File: config.mk
export PLATFORM = asap7
export DESIGN_NAME = tx_drv_slice_ramp
export DESIGN_NICKNAME = d
export VERILOG_FILES = /design/src/rtl/tx_drv_slice_ramp.sv
export SDC_FILE = /design/constraint.sdc
export NUM_CORES = 1
export LEC_CHECK = 0
export ABC_AREA = 1
export BUFFER_PORTS_ARGS = -buffer_cell BUFx3_ASAP7_75t_R
export CAP_MARGIN = 20
export CORE_ASPECT_RATIO = 0.7
export CORE_MARGIN = 2.5
export CORE_UTILIZATION = 62
export CORNER = BC
export CTS_CLUSTER_DIAMETER = 5
export DETAILED_ROUTE_END_ITERATION = 10
export GPL_TIMING_DRIVEN = 0
export PLACE_DENSITY = 0.95
export RECOVER_POWER = 100
export SETUP_SLACK_MARGIN = 40.0
export SYNTH_ARGS = -nofsm -noshare
export SYNTH_HDL_FRONTEND = slang
export SYNTH_SLANG_ARGS = --single-unit
export TNS_END_PERCENT = 20
File: constraint.sdc
# times in ps, capacitances in fF
create_clock -name clk -period 657 [get_ports clk]
set_input_delay 131.4 -clock clk [delete_from_list [all_inputs] [get_ports clk]]
set_output_delay 131.4 -clock clk [all_outputs]
set_load 10 [all_outputs]
File: src/rtl/tx_drv_slice_ramp.sv
// Slice-enable ramp controller for the differential TX output driver.
// Converts binary N/P strength codes into thermometer output-enables and
// walks the enabled count one slice per STEP_CYC cycles so the driver
// impedance never jumps. Dropping en ramps both sides softly down to zero.
//
// Handshake: load is a single-cycle strobe with no ready; tgt_n/tgt_p are
// sampled on any edge where load=1. done is a one-cycle completion pulse.
// busy is the FSM state itself (1 = RAMP), so it doubles as the debug view.
module tx_drv_slice_ramp #(
   parameter int N_SLICE  = 16,
   parameter int STEP_CYC = 4,
   parameter int CODE_W   = $clog2(N_SLICE + 1)
) (
   input  logic              clk,
   input  logic              rstb,
   input  logic              en,
   input  logic              load,
   input  logic [CODE_W-1:0] tgt_n,
   input  logic [CODE_W-1:0] tgt_p,
   output logic [N_SLICE-1:0] ctl_slice_n,
   output logic [N_SLICE-1:0] ctl_slice_p,
   output logic [CODE_W-1:0] cur_n,
   output logic [CODE_W-1:0] cur_p,
   output logic              busy,
   output logic              done
);

   localparam int CNT_W = (STEP_CYC > 1) ? $clog2(STEP_CYC) : 1;

   localparam logic [0:0] IDLE = 1'b0;
   localparam logic [0:0] RAMP = 1'b1;

   localparam logic [CODE_W-1:0] CODE_MAX = CODE_W'(N_SLICE);
   localparam logic [CNT_W-1:0]  CNT_LAST = CNT_W'(STEP_CYC - 1);

   logic [0:0]         state, state_nxt;
   logic [CNT_W-1:0]   cnt, cnt_nxt;
   logic [CODE_W-1:0]  cur_n_q, cur_p_q, cur_n_nxt, cur_p_nxt;
   logic [CODE_W-1:0]  lt_n, lt_p;
   logic [CODE_W-1:0]  eff_n, eff_p;
   logic [N_SLICE-1:0] ctl_n_q, ctl_p_q;
   logic               done_q, done_nxt;
   logic               load_d;

   // Move a count one slice toward its goal, or hold when already there.
   function automatic logic [CODE_W-1:0] step_toward(input logic [CODE_W-1:0] c,
                                                     input logic [CODE_W-1:0] e);
      logic [CODE_W-1:0] r;
      r = c;
      if (c < e)      r = c + CODE_W'(1);
      else if (c > e) r = c - CODE_W'(1);
      return r;
   endfunction

   // Thermometer expansion: slice i is on when i < count.
   function automatic logic [N_SLICE-1:0] therm(input logic [CODE_W-1:0] c);
      logic [N_SLICE-1:0] t;
      t = '0;
      for (int i = 0; i < N_SLICE; i++) t[i] = (c > CODE_W'(i));
      return t;
   endfunction

   // Requested codes above the slice count clamp to all slices on.
   function automatic logic [CODE_W-1:0] sat(input logic [CODE_W-1:0] t);
      return (t > CODE_MAX) ? CODE_MAX : t;
   endfunction

   assign eff_n = en ? lt_n : '0;
   assign eff_p = en ? lt_p : '0;

   // Next-state: start a ramp on any mismatch, step on the last counter phase,
   // and return to IDLE with done once both sides sit on the effective target.
   always_comb begin
      state_nxt = state;
      cnt_nxt   = cnt;
      cur_n_nxt = cur_n_q;
      cur_p_nxt = cur_p_q;
      done_nxt  = 1'b0;
      case (state)
         IDLE: begin
            if ((cur_n_q != eff_n) || (cur_p_q != eff_p)) begin
               state_nxt = RAMP;
               cnt_nxt   = '0;
            end else if (load_d) begin
               // A load that asks for what is already applied completes at once.
               done_nxt = 1'b1;
            end
         end
         RAMP: begin
            if (cnt == CNT_LAST) begin
               cnt_nxt   = '0;
               cur_n_nxt = step_toward(cur_n_q, eff_n);
               cur_p_nxt = step_toward(cur_p_q, eff_p);
               if ((cur_n_nxt == eff_n) && (cur_p_nxt == eff_p)) begin
                  state_nxt = IDLE;
                  done_nxt  = 1'b1;
               end
            end else begin
               cnt_nxt = cnt + CNT_W'(1);
            end
         end
         default: state_nxt = IDLE;
      endcase
   end

   // State, counts and registered slice enables; reset drops all slices at once.
   always_ff @(posedge clk) begin
      if (!rstb) begin
         state   <= IDLE;
         cnt     <= '0;
         cur_n_q <= '0;
         cur_p_q <= '0;
         lt_n    <= '0;
         lt_p    <= '0;
         ctl_n_q <= '0;
         ctl_p_q <= '0;
         done_q  <= 1'b0;
         load_d  <= 1'b0;
      end else begin
         state   <= state_nxt;
         cnt     <= cnt_nxt;
         cur_n_q <= cur_n_nxt;
         cur_p_q <= cur_p_nxt;
         ctl_n_q <= therm(cur_n_nxt);
         ctl_p_q <= therm(cur_p_nxt);
         done_q  <= done_nxt;
         load_d  <= load;
         if (load) begin
            lt_n <= sat(tgt_n);
            lt_p <= sat(tgt_p);
         end
      end
   end

   assign ctl_slice_n = ctl_n_q;
   assign ctl_slice_p = ctl_p_q;
   assign cur_n       = cur_n_q;
   assign cur_p       = cur_p_q;
   assign busy        = (state == RAMP);
   assign done        = done_q;

endmodule
==> flow_summary.ini, run 1 <==
[worst_setup_path]
cpMostUsedCell = NAND2x1
start_kind = input port
crit_chain = BUFx2 -> INVx1 -> OAI21x1 -> NAND2x1 -> NOR2x1 -> NAND2x2 -> NOR2x1 -> NOR2x2 -> NAND2x1 -> NAND2x1 -> NAND2x1 -> NOR2x1 -> NOR2x1 -> OAI21x1 -> NAND2x1 -> AOI21x1
cp_data_arrival_time_ps = 447
worstSetupPathType = input port to flop
crit_buf_inv = 2
required_ps = 690
cp_max_fo = 10
cp-end-kind = flop
critical-path-top-delay-family = simple AND/OR/NAND/NOR gates
max_stage_delay_ps = 42
cpMaxStageDelayCell = INVx1

[grt]
overflow = 0
grt_pass1_vias = 3021
grt_pass1_wl_um = 1490
grt.total_usage_pct = 5.86
grt_max_degree = 19

[synthesis]
synthTopCellsByArea = DFFHQNx1 (32%), NAND2x1 (8.6%), NOR2x1 (7.2%), INVx1 (7.0%), OAI21x1 (7.0%)
synth_seq_cells = 55
syn_nets = 425
async_flop_share_pct = 0
synth_top_area_share_pct = 32.3
syn_area_um2 = 49.7
ys_seq_area_share_pct = 32.3
ys_warn_count = 1
netlist-cell-type-count = 31
yosysTopAreaCell = DFFHQNx1
ys.flop_type = DFFHQNx1
synthCells = 411
syn_avg_cell_area_um2 = 0.121

[die]
io_pins = 58
core_um2 = 74.7
rows = 26
die_area_um2 = 196
fp.dieW_um = 15.7
dieHeight_um = 12.5
start_util_pct = 66.5

[power]
powerDensity_nw_per_um2 = 4460
p_leak_uw = 0.0378
irDropWorstVdd_mv = 2.28

[clocking]
cts.sinks = 55
postCtsHoldBufs = 0
clk_pin_slew_ps = 23
clock_latency_ps = 46
cts_tree = built
cts_made_buffers = 5
cts_buffer_depth = 2
cts_resized = 0
cts_root_buf = BUFx4
cts_setup_buffers = 0
htree_levels = 2

[status]
status = completed

[timing]
finalSetupViolations = 0
tightest_slew_ps = 79.7
slew_viol_final = 0
maxSlewHeadroom_pct = 75.1
tns_ps = 0
clock_skew_ps = 4.12
rsz0062_at_grt = no
fmax_ghz = 2.42
holdWs_ps = 47.9
period_share_pct = 63.0
final-hold-violation-count = 0
period_minus_slack_ps = 414

[place]
hpwl_um = 783
place.gp.congestion = 0.536
dpl-instance-area_um2 = 56.0
io_buffers = 55

[detailed_routing]
drt_iter0_drc = 35
viasPerCell = 6.13
drt_wl_total_um = 914
wl_per_cell_um = 1.74
firstDrtPassIters = 2
dr_total_vias = 3222
drcViolationCount = 0
antenna_left = 0

[hold_path]
hp-class = flop to flop

[finish]
drive_gt1_share_pct = 30.4
antenna_cells = 0
nets = 487
design_area_um2 = 55.7
fillCellCount = 405
utilization_pct = 74.6
syn_to_final_growth_pct = 12.2

[flow_run]
maxCapViolCount = 0
layer usage:
| metal | vias up | track usage [%] | wire length [um] |
|---|---|---|---|
| M7 | - | 0 | 0 |
| M6 | 0 | 0 | 0 |
| M5 | 0 | 1.13 | 26 |
| M4 | 24 | 3.12 | 112 |
| M3 | 163 | 10.7 | 404 |
| M2 | 1665 | 13.5 | 370 |
| M1 | 1370 | - | - |
flip-flops by register name, summed over array words and instances (netlist names):
name	cells
lt_p	5
ctl_slice_p	15
ctl_slice_n	15
busy	1
done	1
cnt	2
cur_n	5
lt_n	5
cur_p	5
load_d	1
path summary, 6_finish.rpt:
kind | start | end | slack (ps) | cells after the start
max | en | ctl_slice_p[8]$_SDFF_PN0_ | 243 | 16
min | cnt[0]$_SDFFE_PN0P_ | cnt[0]$_SDFFE_PN0P_ | 48 | 1
max reg2reg | cur_p[3]$_SDFF_PN0_ | ctl_slice_p[8]$_SDFF_PN0_ | 310 | 15
min reg2reg | cnt[0]$_SDFFE_PN0P_ | cnt[0]$_SDFFE_PN0P_ | 48 | 1
kinds of logic after synthesis:
| group | synth area share [%] |
|---|---|
| AOI/OAI and AO/OA | 17.9 |
| xor gates and xnor gates | 6.14 |
| buffers and inverters | 11.0 |
| DFF | 32.3 |
| and+or+nand+nor | 32.7 |
cell usage in the layout, fill, tap and decap left out, types with 2 or more instances in the layout:
cell type	netlist	layout
NOR3x1	2	2
NAND2x2	9	7
INVx2	9	4
INVx6	0	2
AOI21x1	20	20
NAND3x1	15	16
OA211x2	2	2
INVx1	80	86
OAI21x1	30	30
DFFHQNx1	55	55
BUFx2	9	50
XOR2x2	19	19
AND3x1	2	2
NOR2x1	41	45
OA21x2	6	6
AO22x1	9	9
BUFx4	0	5
AND2x2	22	22
AO21x1	10	10
NOR2x2	8	4
BUFx3	2	17
NAND2x1	49	51
power by group:
part           internal, uW  switching, uW
combinational          15.5           27.1
clock                  31.7           43.8
sequential              128           1.64
total                   176           72.6
final cells by class:
class	instances	area [um^2]	share of cell area [%]
Multi-Input combinational cell	252	27.7	49.7
Sequential cell	55	16.0	28.8
Timing Repair Buffer	55	4.23	7.59
Inverter	91	4.07	7.30
Tap cell	52	1.52	2.72
Buffer	13	1.17	2.09
Clock buffer	6	0.744	1.34
Clock inverter	2	0.233	0.419
synthesized netlist by cell type (2+ instances only):
cell and count:
NAND3x1 15, AND3x1 2, DFFHQNx1 55, INVx1 80
OA21x2 6, NAND3x2 2, BUFx3 2, XOR2x2 19
AND2x2 22, AO21x1 10, INVx2 9, AO22x1 9
NOR3x1 2, OAI21x1 30, NAND2x1 49, NOR2x2 8
NAND2x2 9, OA211x2 2, NOR2x1 41, BUFx2 9
AOI21x1 20
metrics by stage:
| step | power (uW) | setup slack, ps | instances |
|---|---|---|---|
| finish | 248 | 243 | 526 |
| global route | 254 | 233 | 526 |
| CTS | 250 | 318 | 526 |
| detailed placement | 179 | 265 | 518 |
| global placement | 179 | 269 | 518 |
| floorplan | 173 | 281 | 411 |
(Power assumes the default switching activity.)
==> inputs of run 2 (changes only) <==
--- a/config.mk
+++ b/config.mk
@@ -10,12 +10,12 @@
 export CAP_MARGIN = 20
 export CORE_ASPECT_RATIO = 0.7
 export CORE_MARGIN = 2.5
-export CORE_UTILIZATION = 62
+export CORE_UTILIZATION = 52
 export CORNER = BC
 export CTS_CLUSTER_DIAMETER = 5
 export DETAILED_ROUTE_END_ITERATION = 10
 export GPL_TIMING_DRIVEN = 0
-export PLACE_DENSITY = 0.95
+export PLACE_DENSITY = 0.86
 export RECOVER_POWER = 100
 export SETUP_SLACK_MARGIN = 40.0
 export SYNTH_ARGS = -nofsm -noshare
==> constraint.sdc (replaced) <==
# times in ps, capacitances in fF
create_clock -name clk -period 350 [get_ports clk]
set_input_delay 70 -clock clk [delete_from_list [all_inputs] [get_ports clk]]
set_output_delay 70 -clock clk [all_outputs]
set_load 10 [all_outputs]
==> run 2 against run 1 <==
Effect of this change:
- final cell count up 1.5%
- combinational power up 96%
- highest routed layer unchanged
- critical endpoint is now ctl_slice_p[6]$_SDFF_PN0_
- power up 82%
==> flow_summary.ini, run 2 (same netlist as run 1, synthesis figures left out) <==
[hold_path]
min_to = load_d$_SDFF_PN0_
hp-class = input port to flop
worstHoldStart = load
hold_path_depth = 2

[detailed_routing]
drt_wl_total_um = 938
wl_per_cell_um = 1.76
drcViolationCount = 0
drt_iter0_drc = 40
wl_m4_um = 101
viasPerCell = 6.07
dr_total_vias = 3240
wl_m2_um = 416
wl_m3_um = 404
firstDrtPassIters = 2
antenna_left = 0

[finish]
syn_to_final_growth_pct = 14.0
fin_cells = 534
final_cell_mix = INVx1 (84), DFFHQNx1 (55), BUFx2 (50)
antenna_cells = 0
utilization_pct = 62.3
drive_gt1_share_pct = 32.6
final_common_cell = INVx1
nets = 489
fillCellCount = 501

[power]
p_leak_uw = 0.0386
powerDensity_nw_per_um2 = 8000
p_total_uw = 453
irDropWorstVdd_mv = 3.55

[worst_setup_path]
max_stage_delay_ps = 48
crit_buf_inv = 1
worstSetupPathType = flop to flop
reg2reg_depth = 14
start_kind = flop
required_ps = 396
r2r-start = cur_p[4]$_SDFF_PN0_
crit_start = cur_p[4]$_SDFF_PN0_
crit_chain = INVx1 -> OAI21x1 -> NAND2x1 -> NOR2x1 -> NAND2x2 -> NOR2x1 -> NOR2x2 -> NAND2x1 -> NAND2x2 -> NAND2x1 -> XOR2x2 -> OAI21x1 -> NAND2x2 -> OAI21x1
cp_max_fo = 9
critical-path-top-delay-family = simple AND/OR/NAND/NOR gates
cpMaxStageDelayCell = DFFHQNx1
r2r_end = ctl_slice_p[6]$_SDFF_PN0_
rrSetupSlack_ps = 31
cp-end-kind = flop
cp_data_arrival_time_ps = 365

[timing]
maxSlewHeadroom_pct = 81.6
period_share_pct = 91.0
rsz0062_at_grt = no
final-hold-violation-count = 0
period_minus_slack_ps = 319
tns_ps = 0
clock_skew_ps = 4.33
fmax_ghz = 3.14
tightest_slew_ps = 59.0
finalSetupViolations = 0
worst_slack_ps = 31.5
slew_viol_final = 0

[clocking]
cts_made_buffers = 5
postCtsHoldBufs = 0
cts_tree = built
cts_buffer_depth = 2
cts_root_buf = BUFx4
htree_levels = 2
clock_latency_ps = 46
cts.sinks = 55
clk_pin_slew_ps = 24

[die]
io_pins = 58
fp.dieW_um = 16.7
core_um2 = 90.9
dieHeight_um = 13.2
start_util_pct = 54.6
die_area_um2 = 220
rows = 29

[place]
hpwl_um = 797
place_ws_ps = 24.0
dp.cells = 524
io_buffers = 55
place.gp.congestion = 0.550

[status]
status = completed

[grt]
grt_pass1_wl_um = 1500
grt.total_usage_pct = 5.16
overflow = 0
grt_max_degree = 18
grt_pass1_vias = 2990

[flow_run]
maxCapViolCount = 0
## run 2: changes by cell type in the layout (fill, tap and decap cells not counted), sizes merged
| cell | previous run | this run |
|---|---|---|
| BUF | 74 | 76 |
## run 2: timing repair
| item | 4_1_cts | 5_1_grt |
|---|---|---|
| setup buffers | 0 | 2 |
| endpoints found under the setup margin | 0 | 9 |
| resized for setup | 0 | 2 |
## run 2: through the flow
step	hold WS, ps	instance area (um^2)
after floorplan	43.9	50.0
after global placement	45.7	56.5
after CTS	37.7	57.3
after global routing	38.9	56.6
after detailed placement	45.1	56.5
final	40.7	56.6
## run 2: cell type report
type / count / area (um^2) / area share (%)
multi-input combinational: 252 / 28.2 / 49.8
sequential: 55 / 16.0 / 28.3
timing repair buffer: 57 / 4.40 / 7.78
inverter: 91 / 4.14 / 7.32
tap: 58 / 1.69 / 2.99
buffer: 13 / 1.36 / 2.40
clock buffer: 6 / 0.583 / 1.03
clock inverter: 2 / 0.204 / 0.361
## run 2: where the power goes
| part | internal, uW | switching (uW) |
|---|---|---|
| Sequential | 241 | 3.05 |
| Clock | 43.4 | 81.7 |
| Combinational | 30.9 | 52.5 |
## run 2: how the worst max path moves through the flow
stage / cells after the start / slack [ps] / endpoint
after floorplan: 14 / 40 / ctl_slice_n[10]$_SDFF_PN0_
after global placement: 15 / 27 / ctl_slice_p[6]$_SDFF_PN0_
after detailed placement: 15 / 24 / ctl_slice_p[6]$_SDFF_PN0_
after CTS: 14 / 49 / ctl_slice_n[0]$_SDFF_PN0_
after global routing: 13 / 21 / ctl_slice_n[10]$_SDFF_PN0_
final: 14 / 31 / ctl_slice_p[6]$_SDFF_PN0_
## run 2: per-layer routing
layer / global-route usage (%) / up-vias / part of all wire, %
M1: - / 1373 / -
M2: 12.9 / 1688 / 44
M3: 9.11 / 150 / 43
M4: 2.35 / 29 / 11
M5: 0.726 / 0 / 1.6
M6: 0 / 0 / 0
M7: 0 / - / 0
